===== src/rtl/disp_write_arbiter_pkg.sv =====
// Shared widths, state and grant encodings for the display write arbiter.
package disp_write_arbiter_pkg;

    localparam int unsigned DISP_ADDR_W = 10;
    localparam int unsigned DISP_DATA_W = 16;

    typedef enum logic {
        StIdle  = 1'b0,
        StClear = 1'b1
    } state_e;

    typedef enum logic {
        GntA = 1'b0,
        GntB = 1'b1
    } grant_e;

    // One-hot request/grant vector position for each port.
    localparam int unsigned PORT_A = 0;
    localparam int unsigned PORT_B = 1;

endpackage


===== src/rtl/disp_write_arbiter_rr_arb2.sv =====
// Two-way round-robin arbiter: on a tie the port that did not win last time is granted.
module disp_write_arbiter_rr_arb2
    import disp_write_arbiter_pkg::*;
(
    input  logic [1:0] req_i,
    input  grant_e     last_grant_i,
    output logic [1:0] gnt_o
);

    always_comb begin
        gnt_o = 2'b00;
        unique case (req_i)
            2'b01:   gnt_o = 2'b01;
            2'b10:   gnt_o = 2'b10;
            2'b11:   gnt_o = (last_grant_i == GntA) ? 2'b10 : 2'b01;
            default: gnt_o = 2'b00;
        endcase
    end

endmodule


===== src/rtl/disp_write_arbiter.sv =====
// Shares the display write port between two requesters and runs a whole-RAM clear sequence.
module disp_write_arbiter
    import disp_write_arbiter_pkg::*;
#(
    parameter int unsigned       ADDR_W    = DISP_ADDR_W,
    parameter int unsigned       DATA_W    = DISP_DATA_W,
    parameter int unsigned       CLR_WORDS = 1024,
    parameter logic [DATA_W-1:0] CLR_DATA  = '0
) (
    input  logic              clk_in,
    input  logic              reset_in,
    input  logic              a_req_in,
    input  logic [ADDR_W-1:0] a_addr_in,
    input  logic [DATA_W-1:0] a_data_in,
    output logic              a_ack_o,
    input  logic              b_req_in,
    input  logic [ADDR_W-1:0] b_addr_in,
    input  logic [DATA_W-1:0] b_data_in,
    output logic              b_ack_o,
    input  logic              clr_start_in,
    output logic              clr_busy_o,
    output logic [ADDR_W-1:0] disp_addr_o,
    output logic [DATA_W-1:0] disp_data_o,
    output logic              disp_we_o
);

    localparam int unsigned   CntW    = ADDR_W + 1;
    localparam logic [CntW-1:0] ClrLast = CntW'(CLR_WORDS - 1);

    state_e            state_q;
    grant_e            last_grant_q;
    logic [CntW-1:0]   cnt_q;
    logic              a_ack_q;
    logic              b_ack_q;
    logic              busy_q;
    logic              we_q;
    logic [ADDR_W-1:0] addr_q;
    logic [DATA_W-1:0] data_q;

    logic [1:0] elig;
    logic [1:0] gnt;

    // A port is not re-granted in the cycle its previous write is acknowledged.
    always_comb begin
        elig         = 2'b00;
        elig[PORT_A] = a_req_in & ~a_ack_q;
        elig[PORT_B] = b_req_in & ~b_ack_q;
    end

    disp_write_arbiter_rr_arb2 u_arb (
        .req_i        (elig),
        .last_grant_i (last_grant_q),
        .gnt_o        (gnt)
    );

    always_ff @(posedge clk_in) begin
        if (reset_in) begin
            state_q      <= StIdle;
            last_grant_q <= GntB;
            cnt_q        <= '0;
            a_ack_q      <= 1'b0;
            b_ack_q      <= 1'b0;
            busy_q       <= 1'b0;
            we_q         <= 1'b0;
            addr_q       <= '0;
            data_q       <= '0;
        end else begin
            we_q    <= 1'b0;
            a_ack_q <= 1'b0;
            b_ack_q <= 1'b0;
            unique case (state_q)
                StIdle: begin
                    busy_q <= 1'b0;
                    if (clr_start_in) begin
                        // First clear word is issued directly from the start pulse.
                        busy_q <= 1'b1;
                        we_q   <= 1'b1;
                        addr_q <= '0;
                        data_q <= CLR_DATA;
                        if (ClrLast == '0) begin
                            cnt_q <= '0;
                        end else begin
                            cnt_q   <= CntW'(1);
                            state_q <= StClear;
                        end
                    end else if (gnt[PORT_A]) begin
                        we_q         <= 1'b1;
                        addr_q       <= a_addr_in;
                        data_q       <= a_data_in;
                        a_ack_q      <= 1'b1;
                        last_grant_q <= GntA;
                    end else if (gnt[PORT_B]) begin
                        we_q         <= 1'b1;
                        addr_q       <= b_addr_in;
                        data_q       <= b_data_in;
                        b_ack_q      <= 1'b1;
                        last_grant_q <= GntB;
                    end
                end
                StClear: begin
                    busy_q <= 1'b1;
                    we_q   <= 1'b1;
                    addr_q <= cnt_q[ADDR_W-1:0];
                    data_q <= CLR_DATA;
                    // Leaving here while the last word registers lets arbitration run during
                    // the final busy cycle, so a waiting write lands right as busy drops.
                    if (cnt_q == ClrLast) begin
                        cnt_q   <= '0;
                        state_q <= StIdle;
                    end else begin
                        cnt_q <= cnt_q + CntW'(1);
                    end
                end
                default: state_q <= StIdle;
            endcase
        end
    end

    assign a_ack_o     = a_ack_q;
    assign b_ack_o     = b_ack_q;
    assign clr_busy_o  = busy_q;
    assign disp_we_o   = we_q;
    assign disp_addr_o = addr_q;
    assign disp_data_o = data_q;

endmodule


===== config.mk =====
export PLATFORM = asap7
export DESIGN_NAME = disp_write_arbiter
export DESIGN_NICKNAME = d
export VERILOG_FILES = /design/src/rtl/disp_write_arbiter_pkg.sv /design/src/rtl/disp_write_arbiter_rr_arb2.sv /design/src/rtl/disp_write_arbiter.sv
export SDC_FILE = /design/constraint.sdc
export NUM_CORES = 1
export LEC_CHECK = 0
export BUFFER_PORTS_ARGS = -buffer_cell BUFx2_ASAP7_75t_R
export CAP_MARGIN = 20
export CELL_PAD_IN_SITES_DETAIL_PLACEMENT = 1
export CELL_PAD_IN_SITES_GLOBAL_PLACEMENT = 2
export CORE_MARGIN = 0.5
export CORE_UTILIZATION = 28
export CORNER = WC
export DETAILED_ROUTE_END_ITERATION = 10
export MAX_ROUTING_LAYER = M5
export PLACE_DENSITY_LB_ADDON = 0.1
export SKIP_CTS_REPAIR_TIMING = 1
export SLEW_MARGIN = 30
export SYNTH_ARGS = -nofsm -noshare
export SYNTH_HDL_FRONTEND = slang
export SYNTH_SLANG_ARGS = --single-unit

===== constraint.sdc =====
# times in ps, capacitances in fF
create_clock -name clk_in -period 530 [get_ports clk_in]
set_input_delay 26.5 -clock clk_in [delete_from_list [all_inputs] [get_ports clk_in]]
set_output_delay 26.5 -clock clk_in [all_outputs]
set_load 1 [all_outputs]

Word level (Yosys, flattened, before mapping)
Cells that the tools add are included.
{"block": "op_classes", "bitwise_logic": 6, "eq_ne": 6, "mux": 24, "reduce_logical": 4, "addsub": 1}
{"cell": "$mux W16", "count": 3}
{"cell": "$pmux W16 S2", "count": 1}
{"cell": "$mux W10", "count": 3}
{"cell": "$mux W11", "count": 2}
{"cell": "$pmux W11 S2", "count": 1}
{"cell": "$pmux W10 S2", "count": 1}
{"cell": "$add A11 B1 Y11 const B", "count": 1}
{"cell": "$eq A11 B10 Y1 const B", "count": 1}
{"cell": "$mux W1", "count": 8}
{"cell": "$pmux W1 S2", "count": 3}
{"cell": "$pmux W2 S3", "count": 1}
{"cell": "$eq A2 B2 Y1 const B", "count": 2}
{"cell": "$ne A4 B4 Y1 const B", "count": 1}
{"cell": "$not A1 Y1", "count": 4}
{"cell": "$reduce_or A4 Y1", "count": 1}
{"cell": "$reduce_and A3 Y1", "count": 1}
{"cell": "$reduce_or A3 Y1", "count": 1}
{"cell": "$and A1 B1 Y1", "count": 2}
{"cell": "$eq A2 B1 Y1 const B", "count": 1}
{"cell": "$mux W2", "count": 1}
{"cell": "$ne A2 B2 Y1 const B", "count": 1}
{"cell": "$reduce_bool A2 Y1", "count": 1}
{"block": "totals", "elab_cells": 50, "ff_bits": 43}

Logic depth before layout (Yosys ltp)
Gate-level depths: netlist of run 1.
{"block": "depth", "word_depth": 8, "ltp_mapped": 7}

Cells and area by module
Synthesis of run 1 repeated with hierarchy kept, for this count alone.
{"block": "hier_totals", "hier_cells": 296, "hier_area_um2": 34.103}
{"module": "disp_write_arbiter", "seq_area_each_um2": 12.539, "area_per_inst_um2": 33.826, "cells_per_inst": 293, "instances": 1}
{"module": "disp_write_arbiter_rr_arb2", "seq_area_each_um2": 0.000, "area_per_inst_um2": 0.277, "cells_per_inst": 3, "instances": 1}

Worst setup path after synthesis of run 1
Ideal clock, no wire load.
{"block": "synth_path", "path_type": "reg2reg", "from": "register cnt_q[0]", "to": "register cnt_q[9]", "path_buffers": 0, "t_arrival_ps": 369.6, "required_time_ps": 520.8, "setup_time_ps": 9.2, "path_slack_ps": 151.3, "path_stages_with_launch": 5, "period_less_slack_ps": 378.7, "cell_sequence": "DFFHQNx1 OR4x2 OR5x1 OA211x2 OA21x2"}
{"block": "synth_between", "elab_chain_cells": 3, "word_cells_on_any_way": 4, "cone_classes": "add/sub: 1; eq/ne: 1; mux: 2"}
{"element": "start, declared", "line": "disp_write_arbiter.sv:32", "rtl": "logic [CntW-1:0] cnt_q;"}
{"element": "start signal, assigned", "line": "disp_write_arbiter.sv:83", "rtl": "cnt_q <= CntW'(1);"}
{"element": "start signal, assigned", "line": "disp_write_arbiter.sv:111", "rtl": "cnt_q <= cnt_q + CntW'(1);"}
{"element": "$add A11 B1 Y11 or $eq A11 B10 Y1 (tied branches)", "line": "disp_write_arbiter.sv:111, disp_write_arbiter.sv:107"}
{"element": "$mux W11 *", "line": "disp_write_arbiter.sv:107", "rtl": "if (cnt_q == ClrLast) begin"}
{"element": "$pmux W11 S2 *", "line": "disp_write_arbiter.sv:71", "rtl": "unique case (state_q)"}
Every way passes the cells marked *; elsewhere a longest branch is shown, timed or not.
A chain may end at the register's enable or synchronous reset.

Worst setup path after layout of run 1
Ends and elaborated chain as after synthesis.

==> metrics, run 1 <==
Final setup viols=0; top post-synthesis cells by count=43 x DFFHQNx1, 39 x INVx1, 32 x BUFx2; wire per inst=between 1.5 and 2 um; Worst Path Max Fanout=5; Worst Skew=around 5.2 ps; Peak VDD IR=about 1.7 mV; io pins=87; FF-to-FF path depth=4; num rows=41; static leakage=510 nW; H-tree depth=2; FF+latch area=12.5 sq um; final wirelength=between 800 and 900 um; hold depth=4; detailed-router iteration count before antenna repair=2; fin crit period=398 ps; largest net degree at the start of global routing=28; Hold Slack=4.30 ps; Buffers on Ports=between 80 and 90; Synth-to-Final Area Change=24.2%; Final Max Tran Viols=0; core box area=123 sq um; total die area=around 150 sq um; via count=between 2000 and 3000; fraction of layout cells with a size suffix above 1=about 46%; post-synthesis xor/xnor area fraction=0.464%; Die Height=approximately 12 um; final hold violations=0; post-DP HPWL=~600 um; critical path class=flip-flop to flip-flop; Area contributors post-synth=DFFHQNx1 36%, AO21x1 7.3%, BUFx2 6.7%, OA21x2 6.2%, AOI221x1 5.9%; CP Launch Point=cnt_q[0]; clock root buffer=BUFx4; Routed Antenna Nets=0; most common cell in the netlist=DFFHQNx1; status=finished, final reports clean; gpl congestion=~0.52; RSZ-0062 raised after global routing=false; # diodes=0; post-synth cell types=23; Design Area, Final=between 40 and 50 sq um; Seq cells post-synth=43; Primary FF master, synth=DFFHQNx1; Compound-Gate Fraction of Synth Area=32.6%; Initial Util=between 20% and 30%; WP data required=just over 600 ps; fmax=around 2500 MHz; Clk Latency, worst-skew pair=83 ps; Num CTS Buffers=5; Mapped Nets=around 340; slowest cell delay on critical path=107 ps; RR Endpoint=cnt_q[9]; Tot GR Track Use=a little under a tenth; crit-path cells=OR4x2, OR5x1, OA211x2, OA21x2; MaxCap Viol Count=0; CTS max path bufs=2; WP data arrival=between 400 and 500 ps; Worst Hold Path EP=cnt_q[1]; Worst-path clk slew=roughly 39 ps; Startpoint Class=flip-flop; Multi-input gate area=about 18 sq um; Simple-Gate Fraction of Synth Area=a little under a fifth; reg2reg start=cnt_q[0]; Cells after Synth=287; CTS tree=built; Tcrit/Tclk final=roughly three quarters; CTS Sinks=43; layout filler cell count=a little under 800; TNS Setup=0 ps; Worst Hold Launch=clr_start_in; dpl cells=425; sequential element share of the synthesized area=36.3%; Yosys warnings=1; Worst-Margin Slew=182 ps; drc violations=0; CP endpoint kind=flip-flop; asr flop ratio synth=0%; largest family of logic cells by synthesized area=compound AO/OA/AOI/OAI gates; Final #Nets=roughly 420; grt total ovfl=0; Adder-Cell Fraction of Synth Area=0%; Mean Syn Cell Area=0.121 sq um; Synth area leader=DFFHQNx1; Slew HR=approximately 43%; DRT iter0 DRCs=57; Finished Layout Cells=443; Pwr per Cell Area=between 4000 and 5000 nW/um^2; Post-Place Cell Area=roughly 41 sq um; Worst Path Buf+Inv=0; worst hold path type=input pin to flip-flop; CP delay by family, top=simple AND/OR/NAND/NOR gates; vias in the first global route=approximately 2700; mapped cell area=34.6 sq um; Slowest-stage cell, CP=DFFHQNx1; chip width=12.1 um; via/cell ratio=6.17; first-pass GRT wire length=roughly 1.3 mm; area share of the largest cell type after synthesis=roughly 36%; R2R setup slack=between 100 and 150 ps
stage by stage:
stage	setup WS, ps	util [%]	power, mW
after floorplan	151	-	0.109
after global placement	133	33.5	0.119
after detailed placement	136	33.5	0.119
after CTS	132	34.5	0.178
after global routing	123	35.1	0.183
final	132	35.1	0.177
worst max path at each step:
stage / end / slack, ps / cells after the start
after floorplan: cnt_q[9] / 151 / 4
final: cnt_q[9] / 132 / 4
after CTS: cnt_q[9] / 132 / 4
after global placement: disp_data_o[12] / 133 / 5
after detailed placement: cnt_q[9] / 136 / 4
after global routing: disp_data_o[4] / 123 / 5
logic make-up (layout without fill, tap and decap cells):
group	after synthesis	after routing
flip-flops	43	43
AO/OA/AOI/OAI	99	99
XOR/XNOR	1	1
AND/OR/NAND/NOR	69	69
buffers and inverters	75	149
cell usage in the layout (no fill, tap or decap):
cell and instances:
BUFx4 5, INVx1 39, AND2x2 16, OR2x4 2, OR4x1 1, AO21x1 29, OR2x2 10, OR4x2 1
NAND2x1 6, AO32x1 16, BUFx24 1, OA21x2 21, AOI221x1 10, BUFx10 1, OR3x1 21, BUFx2 103
DFFHQNx1 43, AOI21x1 7, XNOR2x2 1, NOR2x1 6, AND3x1 4, OAI21x1 12, OR5x1 1, OA211x2 4
NOR2x2 1
layer usage:
metal	vias up	wire length, um	part of all wire (%)	GRT usage (%)
M1	1118	-	-	-
M2	1446	352	43	15.5
M3	119	400	48	14.1
M4	52	44	5.3	2.27
M5	0	31	3.7	2.20
M6	0	0	0	-
M7	-	0	0	-
report_power, final:
group | internal [mW] | switching [mW] | leakage, nW | total (mW)
Sequential | 0.0789 | 0.00163 | 114 | 0.0807
Clock | 0.0357 | 0.0254 | 23.3 | 0.0612
Combinational | 0.0186 | 0.0166 | 372 | 0.0355
worst min-delay path, cell delays in order:
cell and delay, ps:
BUFx2 24, OR3x1 24, OA21x2 26, NOR2x1 11
cell type report:
cell class	count	area share (%)
multi-input cells	169	41.1
flip-flops and latches	43	29.2
repair buffers	102	17.3
well taps	82	5.57
inverters	39	3.97
clock buffers	8	2.85
registers in the layout (all words and copies together), names as in the netlist:
register      cells
disp_data_o      16
cnt_q            11
disp_addr_o      10
a_ack_o           1
b_ack_o           1
clr_busy_o        1
disp_we_o         1
last_grant_q      1
state_q           1
Note: power is estimated with default switching activity, not from simulation.
==> run 2: changes to the inputs <==
Clock period 530 ps to 385 ps, I/O delays scaled along.
==> metrics, run 2 (synthesis results as in run 1) <==
status=finished with violations; failing checks=hold timing; Synth-to-Final Area Change=30.1%; critical path depth in cells=5 (+1); Num CTS Buffers=5 (unchanged); Startpoint Class=flip-flop; CTS max path bufs=2 (unchanged); Reg power frac=48.0% (+2.5 points); num rows=41 (unchanged); core box area=123 sq um (unchanged); Tot GR Track Use=9.33% (+0.24 points); RSZ-0062 raised after global routing=false; wire per inst=1.80 um (-3.6%); slowest cell delay on critical path=88 ps (-19 ps); Initial Util=28.2% (unchanged); Slew HR=44.6% (+1.3 points); Routed Antenna Nets=0 (unchanged); clock root buffer=BUFx4; Worst Path Max Fanout=3 (-2); CP endpoint kind=flip-flop; static leakage=540 nW (+6.0%); worst hold path type=input pin to flip-flop; Worst-path clk slew=40 ps (about the same); Clk Latency, worst-skew pair=84 ps (about the same); routing usage on M2=15.2% (-0.31 points); Final setup viols=0 (unchanged); detailed-router iteration count before antenna repair=2 (unchanged); TNS Setup=0 ps (unchanged); crit-path cells=OR4x2, OR5x1, BUFx2, NOR2x1, OA21x2; chip width=12.1 um (unchanged); Peak VDD IR=1.90 mV (+10%); switch share=27.5% (+2.9 points); CTS tree=built; Buffers on Ports=86 (unchanged); clock share of power=29.0% (-5.5 points); gpl congestion=0.531 (+2.4%); layout filler cell count=805 (+4.5%); hold depth=4 (unchanged); Worst-Margin Slew=177 ps (-4.19 ps); final wirelength=856 um (+3.4%); Final Max Tran Viols=0 (unchanged); Tcrit/Tclk final=91.0% (+16 points); FF+latch area=12.5 sq um (unchanged); WP data required=451 ps (-162 ps); H-tree depth=2 (unchanged); most common cell after layout, fill and taps aside=BUFx2; io pins=87 (unchanged); fin crit period=350 ps (-48.0 ps); Finished Layout Cells=475 (+7.2%); final hold violations=2 (+2); # diodes=0 (unchanged); Multi-input gate area=17.7 sq um (unchanged); commonest cells after routing, fill and taps aside=132 x BUFx2, 43 x DFFHQNx1, 39 x INVx1, 29 x AO21x1; fmax=2860 MHz (+14%); CP delay by family, top=simple AND/OR/NAND/NOR gates; P_sw=63.3 uW (+45%); M3 Resource Use GR=15.4% (+1.3 points); Pwr per Cell Area=5110 nW/um^2 (+24%); combinational power share=23.0% (+3.0 points); fraction of layout cells with a size suffix above 1=50.4% (+4.4 points); WP data arrival=416 ps (-65 ps); critical path class=flip-flop to flip-flop; Most Crowded Layer GR=M3; Worst Skew=6.68 ps (+1.52 ps); DRT iter0 DRCs=5 (-91%); drc violations=0 (unchanged); post-DP HPWL=622 um (+3.9%); Slowest-stage cell, CP=DFFHQNx1; Internal Power=166 uW (+25%); FF-to-FF path depth=5 (+1); largest net degree at the start of global routing=28 (unchanged); grt total ovfl=0 (unchanged); Hold Slack=-0.517 ps (-4.82 ps); MaxCap Viol Count=0 (unchanged); Worst Path Buf+Inv=1 (+1); Die Height=12.1 um (unchanged); vias in the first global route=2759 (+1.2%); CTS Sinks=43 (unchanged); dpl cells=439 (+3.3%); via count=2864 (+4.7%); total die area=147 sq um (unchanged); first-pass GRT wire length=1.35 mm (+2.7%); M4 Track Usage GR=2.35% (+0.081 points); via/cell ratio=6.03 (-2.3%); Largest register FFs=16 (unchanged); Final #Nets=449 (+7.7%)
## run 2: stage by stage
step / total power [mW] / utilization (%) / setup WS [ps] / cell area (sq um)
4_1_cts: 0.229 / 35.1 / 33.5 / 43.0
2_1_floorplan: 0.150 / - / 6.29 / 34.6
3_3_place_gp: 0.165 / 34.3 / 38.3 / 42.1
5_1_grt: 0.239 / 36.7 / 17.2 / 45.0
6_report: 0.230 / 36.7 / 34.8 / 45.0
3_5_place_dp: 0.165 / 34.3 / 35.2 / 42.1
## run 2: cell type report
class                           instances  area share (%)
Multi-Input combinational cell        169            39.2
Sequential cell                        43            27.9
Timing Repair Buffer                  134            21.8
Tap cell                               82            5.31
Inverter                               39            3.79
Clock buffer                            6            1.59
Clock inverter                          2           0.389
## run 2: routing by layer
layer / up-vias / wire length (um)
M7: - / 0
M6: 0 / 0
M5: 0 / 30
M4: 51 / 51
M3: 126 / 428
M2: 1505 / 346
M1: 1182 / -
## run 2: power by group through the flow
stage               Sequential [mW]  Clock (mW)  Combinational, mW
finish                        0.110      0.0666             0.0528
global route                  0.111      0.0717             0.0562
CTS                           0.110      0.0683             0.0498
detailed placement            0.115           0             0.0496
global placement              0.115           0             0.0498
floorplan                     0.115           0             0.0352
## run 2: worst reg2reg max path, stage by stage (launching register included)
cell	delay, ps
DFFHQNx1	88
OR4x2	75
OR5x1	82
BUFx2	42
NOR2x1	17
OA21x2	31
## run 2: worst paths after layout
check / from / endpoint / slack [ps]
worst max-delay path: cnt_q[4] / cnt_q[9] / 35
worst max register to register: cnt_q[4] / cnt_q[9] / 35
worst min register to register: disp_data_o[14] / disp_data_o[14] / 94
worst min-delay path: b_addr_in[2] / disp_addr_o[2] / -0.5
==> run 3: changes to the inputs <==
Settings changed: CORE_UTILIZATION 28 to 31.
==> metrics, run 3 (synthesis results as in run 1) <==
clock root buffer=BUFx2; WP data arrival=421 ps (+5 ps); num rows=38 (-7.3%); Buffers on Ports=86 (unchanged); fmax=2790 MHz (-2.4%); RSZ-0062 raised after global routing=false; # diodes=0 (unchanged); via count=2912 (+1.7%); Synth-to-Final Area Change=30.6%; largest net degree at the start of global routing=28 (unchanged); Num CTS Buffers=5 (unchanged); FF-to-FF path depth=5 (unchanged); chip width=11.6 um (-4.5%); fraction of layout cells with a size suffix above 1=51.7% (+1.4 points); static leakage=540 nW (about the same); DRT iter0 DRCs=20 (+15); Final setup viols=0 (unchanged); io pins=87 (unchanged); R2R setup slack=26 ps (-8 ps); grt total ovfl=0 (unchanged); most common cell after layout, fill and taps aside=BUFx2; Pwr per Cell Area=4730 nW/um^2 (-7.5%); Final Max Tran Viols=0 (unchanged); CTS max path bufs=2 (unchanged); Final #Nets=458 (+2.0%); CTS Sinks=43 (unchanged); TNS Setup=0 ps (unchanged); Hold Slack=2.96 ps (+3.48 ps); WP data required=447 ps (-4 ps); hold depth=4 (unchanged); detailed-router iteration count before antenna repair=4 (+2); CTS tree=built; Tot GR Track Use=9.54% (+0.21 points); CP Launch Point=cnt_q[5]; Final Util=42.0% (+5.3 points); gpl congestion=0.538 (+1.5%); core box area=107 sq um (-12%); Largest register FFs=16 (unchanged); Clk Latency, worst-skew pair=82 ps (-2 ps); post-DP HPWL=599 um (-3.7%); worst hold path type=input pin to flip-flop; drc violations=0 (unchanged); Startpoint Class=flip-flop; MaxCap Viol Count=0 (unchanged); RR Endpoint=cnt_q[9]; Worst Hold Launch=a_addr_in[7]; reg2reg start=cnt_q[5]; final wirelength=814 um (-4.9%); slowest cell delay on critical path=102 ps (+14 ps); Worst-Margin Slew=178 ps (+0.983 ps); Slew HR=44.2% (-0.31 points); Tcrit/Tclk final=93.2% (+2.2 points); Routed Antenna Nets=0 (unchanged); wire per inst=1.70 um (-5.5%); H-tree depth=2 (unchanged); Worst Hold Path EP=disp_addr_o[7]; final hold violations=0 (-2); layout filler cell count=770 (-4.3%); status=finished, final reports clean; Initial Util=32.2% (+4.0 points); CP endpoint kind=flip-flop; Peak VDD IR=1.46 mV (-23%); Worst Skew=8.87 ps (+2.19 ps); Die Height=11.6 um (-4.5%); total die area=134 sq um (-8.9%); via/cell ratio=6.09 (+1.0%); first-pass GRT wire length=1.30 mm (-3.8%); commonest cells after routing, fill and taps aside=146 x BUFx2, 43 x DFFHQNx1, 39 x INVx1, 29 x AO21x1; vias in the first global route=2983 (+8.1%); Worst-path clk slew=65 ps (+25 ps); crit-path cells=OR4x2, OR5x1, BUFx2, NOR2x1, OA21x2; Worst Path Max Fanout=4 (+1); Slowest-stage cell, CP=DFFHQNx1; critical path class=flip-flop to flip-flop; fin crit period=359 ps (+8.44 ps)
## run 3: changes by cell type in the layout (fill, tap and decap cells not counted), sizes merged
cell	change
BUF	+9
## run 3: layer usage
layer,wire (um),vias to the layer above,GRT usage (%)
M4,50,59,2.17
M1,-,1200,-
M3,362,137,14.1
M7,0,-,-
M2,353,1516,16.8
M5,47,0,2.95
M6,0,0,-
## run 3: final cells by class
class                   count  area [sq um]  share of cell area [%]
multi-input cells         169          17.7                    39.1
well taps                  76          2.22                    4.90
clock buffers               6         0.437                   0.968
inverters                  39          1.71                    3.78
repair buffers            143          10.5                    23.2
flip-flops and latches     43          12.5                    27.8
clock inverters             2         0.146                   0.323
## run 3: how the worst max path moves through the flow
stage	slack, ps	endpoint	cells past startpoint
floorplan	6	cnt_q[9]	4
global route	13	disp_data_o[8]	4
CTS	3	disp_data_o[10]	4
finish	26	cnt_q[9]	5
global placement	20	disp_data_o[12]	4
detailed placement	14	disp_data_o[10]	4
## run 3: where the power goes
| group | internal, mW | total, mW | switching (mW) | leakage [nW] |
|---|---|---|---|---|
| combinational | 0.0294 | 0.0539 | 0.0241 | 418 |
| sequential | 0.109 | 0.111 | 0.00192 | 114 |
| clock | 0.0143 | 0.0489 | 0.0346 | 7.78 |
## run 3: metrics by stage
stage | setup WS (ps) | std cells | power (mW) | cell area [sq um]
after detailed placement | 13.8 | 432 | 0.164 | 41.8
after CTS | 2.65 | 440 | 0.210 | 42.4
after floorplan | 6.29 | 287 | 0.150 | 34.6
final | 26.3 | 478 | 0.214 | 45.2
after global placement | 20.2 | 432 | 0.164 | 41.8
after global routing | 12.6 | 478 | 0.221 | 45.2
## run 3: worst max-delay path: cells and delay by family, from the launching register on
family | cells | cell delay [ps]
AND/OR/NAND/NOR | 3 | 165
buffers and inverters | 1 | 41
flip-flops | 1 | 102
AO/OA/AOI/OAI | 1 | 31
